## config.mk

```make
export PLATFORM = ihp-sg13g2
export DESIGN_NAME = rv_test_monitor
export DESIGN_NICKNAME = d
export VERILOG_FILES = /design/src/rtl/rv_test_monitor.sv
export SDC_FILE = /design/constraint.sdc
export NUM_CORES = 1
export LEC_CHECK = 0
export ABC_AREA = 1
export BUFFER_PORTS_ARGS = -buffer_cell sg13g2_buf_2
export CAP_MARGIN = 20
export CORE_MARGIN = 25
export CORE_UTILIZATION = 51
export CTS_CLUSTER_DIAMETER = 60
export DETAILED_ROUTE_END_ITERATION = 12
export HOLD_SLACK_MARGIN = 0.15
export PLACE_DENSITY = 0.95
export RECOVER_POWER = 25
export SLEW_MARGIN = 15
export SYNTH_ARGS = -nofsm -noshare
export SYNTH_HDL_FRONTEND = slang
export SYNTH_SLANG_ARGS = --single-unit
```

## constraint.sdc

```tcl
create_clock -name clk -period 2.78 [get_ports clk]
set_clock_uncertainty 0.05 [all_clocks]
set_input_delay 0.139 -clock clk [delete_from_list [all_inputs] [get_ports clk]]
set_output_delay 0.139 -clock clk [all_outputs]
set_load 0.005 [all_outputs]
```

## src/rtl/rv_test_monitor.sv

```systemverilog
// End-of-test monitor for RV32 regressions: detects completion by PC sentinel and/or
// tohost store, and latches a pass/fail/timeout verdict with test number and cycle count.
module rv_test_monitor #(
   parameter int              XLEN        = 32,
   parameter int              MODE        = 0,
   parameter logic [XLEN-1:0] PASS_PC     = 'h44,
   parameter int              HOLD        = 1,
   parameter logic [XLEN-1:0] TOHOST_ADDR = 'h1000,
   parameter int              TIMEOUT     = 5000,
   parameter int              CNT_W       = $clog2(TIMEOUT + 1)
) (
   input  logic             clk,
   input  logic             rst,
   input  logic             clr,
   input  logic             ret_valid,
   input  logic [XLEN-1:0]  ret_pc,
   input  logic [XLEN-1:0]  gp,
   input  logic             st_valid,
   input  logic [XLEN-1:0]  st_addr,
   input  logic [XLEN-1:0]  st_data,
   output logic             done,
   output logic             done_pulse,
   output logic             pass,
   output logic             fail,
   output logic             timeout,
   output logic [XLEN-2:0]  test_num,
   output logic [CNT_W-1:0] cycles
);

   typedef enum logic {ST_RUN, ST_DONE} state_t;

   localparam logic             SENT_EN   = (MODE != 1);
   localparam logic             TOHOST_EN = (MODE != 0);
   localparam logic [3:0]       HOLD_LAST = 4'(HOLD - 1);
   localparam logic [CNT_W-1:0] CYC_LAST  = CNT_W'(TIMEOUT - 1);
   localparam logic [CNT_W-1:0] CYC_MAX   = CNT_W'(TIMEOUT);

   state_t           state;
   logic [3:0]       hold_cnt;
   logic             pc_match;
   logic             sent_hit;
   logic             tohost_hit;
   logic             event_hit;
   logic [XLEN-1:0]  report;
   logic [CNT_W-1:0] cycles_next;

   always_comb begin
      pc_match    = ret_valid && (ret_pc == PASS_PC);
      sent_hit    = SENT_EN && pc_match && (hold_cnt == HOLD_LAST);
      tohost_hit  = TOHOST_EN && st_valid && (st_addr == TOHOST_ADDR) && st_data[0];
      event_hit   = sent_hit || tohost_hit;
      // tohost wins when both completion sources fire in the same cycle
      report      = tohost_hit ? st_data : gp;
      cycles_next = (cycles == CYC_MAX) ? cycles : cycles + CNT_W'(1);
   end

   // NOTE: all state is updated with non-blocking assignments so every flop samples pre-edge values.
   always_ff @(posedge clk or negedge rst) begin
      if (!rst) begin
         state      <= ST_RUN;
         hold_cnt   <= '0;
         cycles     <= '0;
         done       <= 1'b0;
         done_pulse <= 1'b0;
         pass       <= 1'b0;
         fail       <= 1'b0;
         timeout    <= 1'b0;
         test_num   <= '0;
      end else if (clr) begin
         state      <= ST_RUN;
         hold_cnt   <= '0;
         cycles     <= '0;
         done       <= 1'b0;
         done_pulse <= 1'b0;
         pass       <= 1'b0;
         fail       <= 1'b0;
         timeout    <= 1'b0;
         test_num   <= '0;
      end else begin
         case (state)
            ST_RUN: begin
               cycles <= cycles_next;
               // idle cycles leave the hold count alone; only a foreign retire breaks it
               if (pc_match) begin
                  if (hold_cnt != HOLD_LAST) hold_cnt <= hold_cnt + 4'd1;
               end else if (ret_valid) begin
                  hold_cnt <= '0;
               end
               if (event_hit) begin
                  state      <= ST_DONE;
                  done       <= 1'b1;
                  done_pulse <= 1'b1;
                  pass       <= (report == XLEN'(1));
                  fail       <= (report != XLEN'(1));
                  test_num   <= report[XLEN-1:1];
               end else if (cycles == CYC_LAST) begin
                  state      <= ST_DONE;
                  done       <= 1'b1;
                  done_pulse <= 1'b1;
                  timeout    <= 1'b1;
               end
            end
            default: done_pulse <= 1'b0;
         endcase
      end
   end

endmodule

```

==> out/results.tsv, run 1 <==
metric	value	unit
status	finished, final reports clean	
global route overflow	0	
drt first pass iters	4	
fin crit period	1700	ps
register area share after synthesis	46.8	%
Die Ht	155	microns
vias per cell	5.71	
largest net degree at the start of global routing	9	
Synth area leader	dfrbpq_1	
pins over their fanout limit	0	
crit path DAT	1780	ps
Clock transition at path regs	50	ps
final hold vios	0	
Required @ worst endpoint	2850	ps
ys flop type	dfrbpq_1	
Internal	0.00123	W
top-count cell post-synth	nand2_2	
sw frac	15.6	%
placed cell area	6690	sq um
Hold Crit Class	in -> reg	
RSZ-0062 raised after global routing	false	
crit path from	hold_cnt[0]	
WL final	15000	microns
fin area	7330	sq um
crit-path max FO	8	
Ports	182	
Setup TNS	0	ps
Worst R2R Start	hold_cnt[0]	
# DRC	0	
diode count	0	
synthesized instance count	378	
Antenna Nets Post-Route	0	
worst slack, placed	1110	ps
routability cong.	0.568	
slew margin rel.	89.8	%
Tapcell Cnt	0	
Synth warnings	1	
f_max	0.587	GHz
kind of critical path	reg -> reg	
core area	10700	sq um
final hold slack	196	ps
port buffer count	116	
DP Wirelength	11000	microns
Slew Viols, Final	0	
Synth top area share	46.8	%
synthesized area	5660	sq um
syn_area_per_cell	15.0	sq um
gr usage total	8.64	%
row cnt	27	
root buffer cell	buf_4	
clock share of power	19.6	%
min-delay src	ret_valid	
Pleak	264	nW
Final Cycle Share	61.3	%
Comb power frac	8.5	%
wire length per cell	27.3	microns
pwr/cell area	199	nW/um^2
share of cells above drive strength 1	39.3	%
clk sinks	54	
Skew-Pair Late Insertion Delay	240	ps
final setup violation count	0	
CTS Buf Count	9	
crit path capture type	flop	
top cells by count, synth	nand2_2, dfrbpq_1, nor2_1, nand2_1, inv_1	
die area	24100	sq um
max-cap check violation count	0	
First DRT Iteration DRCs	225	
Slew @ Worst Pin	255	ps
CTS H-tree lvls	3	
number of synthesized register bits	54	
vias in the first global route	3185	
setup ws final	1080	ps
Bufs on Longest Clock Path	2	
Peak VDD IR	2.37	mV
largest cells by area after synthesis	dfrbpq_1, nand2_2, nor2_1, nand2_1, nand3_1	
die width	155	microns
global-route wire length before repair	22800	microns
detailed-route via count	3134	
power share of the sequential group	71.9	%
nets@finish	682	
synth unique cells	26	
critical path launch point type	flop	
CTS tree	done	
Psw	0.000227	W
Net Count, Synth	511	
Initial Utilization	53.0	%
initial antenna violation count	0	
Final Util	68.6	%
Synth-to-Final Area Change	29.6	%
## flip-flops by register name, summed over array words and instances (netlist names)
register and cells:
hold_cnt 4, fail 1, test_num 31, cycles 13, done 1, done_pulse 1
timeout 1, state 1, pass 1
## power groups by stage
stage | clock [W] | combinational [W] | sequential, W
2_1_floorplan | 0 | 0.0000312 | 0.00107
3_3_place_gp | 0 | 0.0000876 | 0.00107
3_5_place_dp | 0 | 0.0000915 | 0.00107
4_1_cts | 0.000290 | 0.000120 | 0.00105
5_1_grt | 0.000324 | 0.000134 | 0.00105
6_report | 0.000287 | 0.000124 | 0.00105
## metrics by stage
stage,instances,total power [W]
2_1_floorplan,378,0.00110
3_3_place_gp,505,0.00115
3_5_place_dp,505,0.00116
4_1_cts,549,0.00146
5_1_grt,549,0.00151
6_report,549,0.00146
## kinds of logic (layout without fill, tap and decap cells)
group           after synthesis  count (layout)  synth area share (%)
compound gates               19              19                  3.05
xor+xnor                      2               2                 0.513
simple gates                262             262                  43.6
flops                        54              54                  46.8
buf+inv                      41             212                  6.06
## cells in the final DEF (no fill, tap or decap), types with 9 or more instances in the layout
master,netlist,layout
a21oi_1,12,12
buf_1,2,42
buf_2,0,93
buf_4,0,9
dfrbpq_1,54,54
dlygate4sd3_1,0,33
inv_1,29,31
nand2_1,45,45
nand2_2,90,90
nand3_1,23,23
nor2_1,49,49
nor2_2,16,16
nor3_1,12,12
## what timing repair did
action / CTS / global route
hold endpoints to repair: 38 / 0
resized for setup: 0 / 0
hold buffers: 33 / 0
setup buffers: 0 / 0
## path summary, 6_finish.rpt
check | end | slack (ps) | cells after the start
max | test_num[0] | 1080 | 10
min | hold_cnt[0] | 200 | 4
max reg2reg | test_num[0] | 1080 | 10
min reg2reg | test_num[20] | 250 | 2
max in group asynchronous | test_num[18] | 1420 | 5
min in group asynchronous | test_num[5] | 470 | 2
## final cells by class
cell class              count  area (sq um)
multi-input cells         283          2670
flip-flops and latches     54          2650
inverters                  33           187
repair buffers            168          1690
clock buffers               9           131
fillers                   493          3350
clock inverters             2          10.9
## critical path, cell delays in order (launching register included)
cell	delay, ps
dfrbpq_1	210
or2_1	140
nor3_2	110
inv_2	50
nor3_2	160
nand2_2	100
nor2_2	210
buf_1	210
buf_1	210
nand2_2	100
nand2_2	40
## per-layer routing
| layer | routed length [microns] | GRT usage (%) | part of all wire (%) | vias to the layer above |
|---|---|---|---|---|
| Metal1 | - | - | - | 1576 |
| Metal2 | 8370 | 24.2 | 56 | 1419 |
| Metal3 | 5860 | 11.7 | 39 | 137 |
| Metal4 | 753 | 0.114 | 5.0 | 2 |
| Metal5 | 7 | 0 | 0.047 | - |
(Power assumes the default switching activity.)
==> run 2: changes to the inputs <==
Settings changed: CORE_UTILIZATION 51 to 43, PLACE_DENSITY 0.95 to 0.88.
Clock period 2.78 ns to 1.4 ns, I/O delays scaled along.
==> out/results.tsv, run 2 (synthesis results as in run 1) <==
metric	value	unit
global-route wire length before repair	22400	microns
Die Ht	165	microns
nets@finish	698	
die area	27100	sq um
Internal	0.00246	W
kind of critical path	in -> reg	
Setup TNS	0	ps
Post-Layout Cell Count	565	
pins over their fanout limit	0	
Synth-to-Final Area Change	33.0	%
Tapcell Cnt	0	
sw frac	15.4	%
slew margin rel.	90.5	%
port buffer count	116	
crit-path max FO	6	
f_max	0.745	GHz
worst slack, placed	62.1	ps
Required @ worst endpoint	1470	ps
most frequent cells in the layout	buf_2, nand2_2, dfrbpq_1, nor2_1, nand2_1	
initial antenna violation count	0	
critical path launch point type	input pin	
Slew @ Worst Pin	238	ps
Worst R2R Start	hold_cnt[0]	
RSZ-0062 raised after global routing	true	
Biggest register	test_num	
Comb power frac	8.8	%
status	finished, final reports clean	
drt first pass iters	4	
Hold Crit Class	in -> reg	
die width	165	microns
crit path from	ret_valid	
# DRC	0	
crit-path most repeated cell	nand2_2	
Peak VDD IR	5.64	mV
max FFs per register	31	
final hold vios	0	
wire length per cell	26.5	microns
global route overflow	0	
Psw	0.000446	W
final hold slack	158	ps
crit path capture type	flop	
First DRT Iteration DRCs	159	
share of cells above drive strength 1	40.7	%
Metal4 Resource Use GR	0.541	%
row cnt	29	
Critical-path top delay cell	dlygate4sd3_1	
Clock transition at path regs	50	ps
clk sinks	54	
Placed Instances	512	
GR Util Metal2	20.7	%
setup ws final	57.5	ps
gr usage total	7.59	%
fin crit period	1340	ps
Ports	182	
max-cap check violation count	0	
Initial Utilization	45.2	%
Final Cycle Share	95.9	%
clock share of power	19.4	%
global route hottest layer	Metal2	
biggest regs	test_num x31, cycles x13, hold_cnt x4	
Crit path max-delay family	buffers and inverters	
root buffer cell	buf_4	
min-delay src	gp[0]	
detailed-route via count	3147	
Antenna Nets Post-Route	0	
final setup violation count	0	
buffers plus inverters on the worst setup path	4	
Pleak	363	nW
most common cell after layout, fill and taps aside	buf_2	
CTS tree	done	
Overall Power	0.00290	W
WL final	15000	microns
routability cong.	0.546	
crit path cell chain	dlygate4sd3_1 -> buf_2 -> nand2b_1 -> nor2_2 -> nand3_1 -> nor3_2 -> nand2_2 -> nor2_2 -> buf_2 -> buf_4 -> nand2_2 -> nand2_2	
pwr/cell area	386	nW/um^2
Worst path max stage delay	340	ps
Metal3 Use GR	10.4	%
Bufs on Longest Clock Path	2	
power share of the sequential group	71.9	%
Slew Viols, Final	0	
CTS Buf Count	9	
CTS H-tree lvls	3	
vias per cell	5.57	
core area	12500	sq um
DP Wirelength	11500	microns
Skew-Pair Late Insertion Delay	240	ps
largest net degree at the start of global routing	9	
vias in the first global route	3157	
diode count	0	
crit path DAT	1420	ps
## run 2: worst reg2reg max path: cells and delay by family, from the launching register on
| family | cells | stage delay, ps |
|---|---|---|
| buffers and inverters | 3 | 300 |
| flip-flops | 1 | 200 |
| AND/OR/NAND/NOR | 7 | 610 |
## run 2: path summary, 6_finish.rpt
kind                           endpoint  slack (ps)  cells past startpoint
min in group asynchronous   hold_cnt[1]         560                      3
setup / recovery           test_num[21]          60                     12
setup reg to reg           test_num[21]         130                     10
hold reg to reg            test_num[28]         250                      2
hold / removal                     pass         160                      7
max in group asynchronous   test_num[7]         370                      4
## run 2: repair_timing
action	in CTS	in global routing
resized for setup	0	5
hold endpoints to repair	50	0
setup endpoints to repair	0	31
hold buffers	34	0
setup buffers	0	8
## run 2: power by group through the flow
stage / clock network (W) / logic (W) / registers (W)
after detailed placement: 0 / 0.000189 / 0.00212
after global routing: 0.000634 / 0.000276 / 0.00208
after global placement: 0 / 0.000180 / 0.00212
final: 0.000562 / 0.000254 / 0.00209
after floorplan: 0 / 0.0000620 / 0.00212
after CTS: 0.000574 / 0.000247 / 0.00209
## run 2: cell type report
cell class / count / area, sq um
clock inverters: 2 / 10.9
multi-input cells: 283 / 2670
fillers: 670 / 5000
clock buffers: 9 / 131
repair buffers: 184 / 1880
flip-flops and latches: 54 / 2650
inverters: 33 / 187
## run 2: metrics by stage
step                      area (sq um)  util, %
final                             7530     60.1
after global routing              7530     60.1
after CTS                         7470     59.6
after detailed placement          6770     54.1
after global placement            6770     54.1
after floorplan                   5660        -
## run 2: routing by layer
layer | wire [microns] | share of wire, %
Metal5 | 0 | 0
Metal4 | 841 | 5.6
Metal3 | 5670 | 38
Metal2 | 8440 | 56
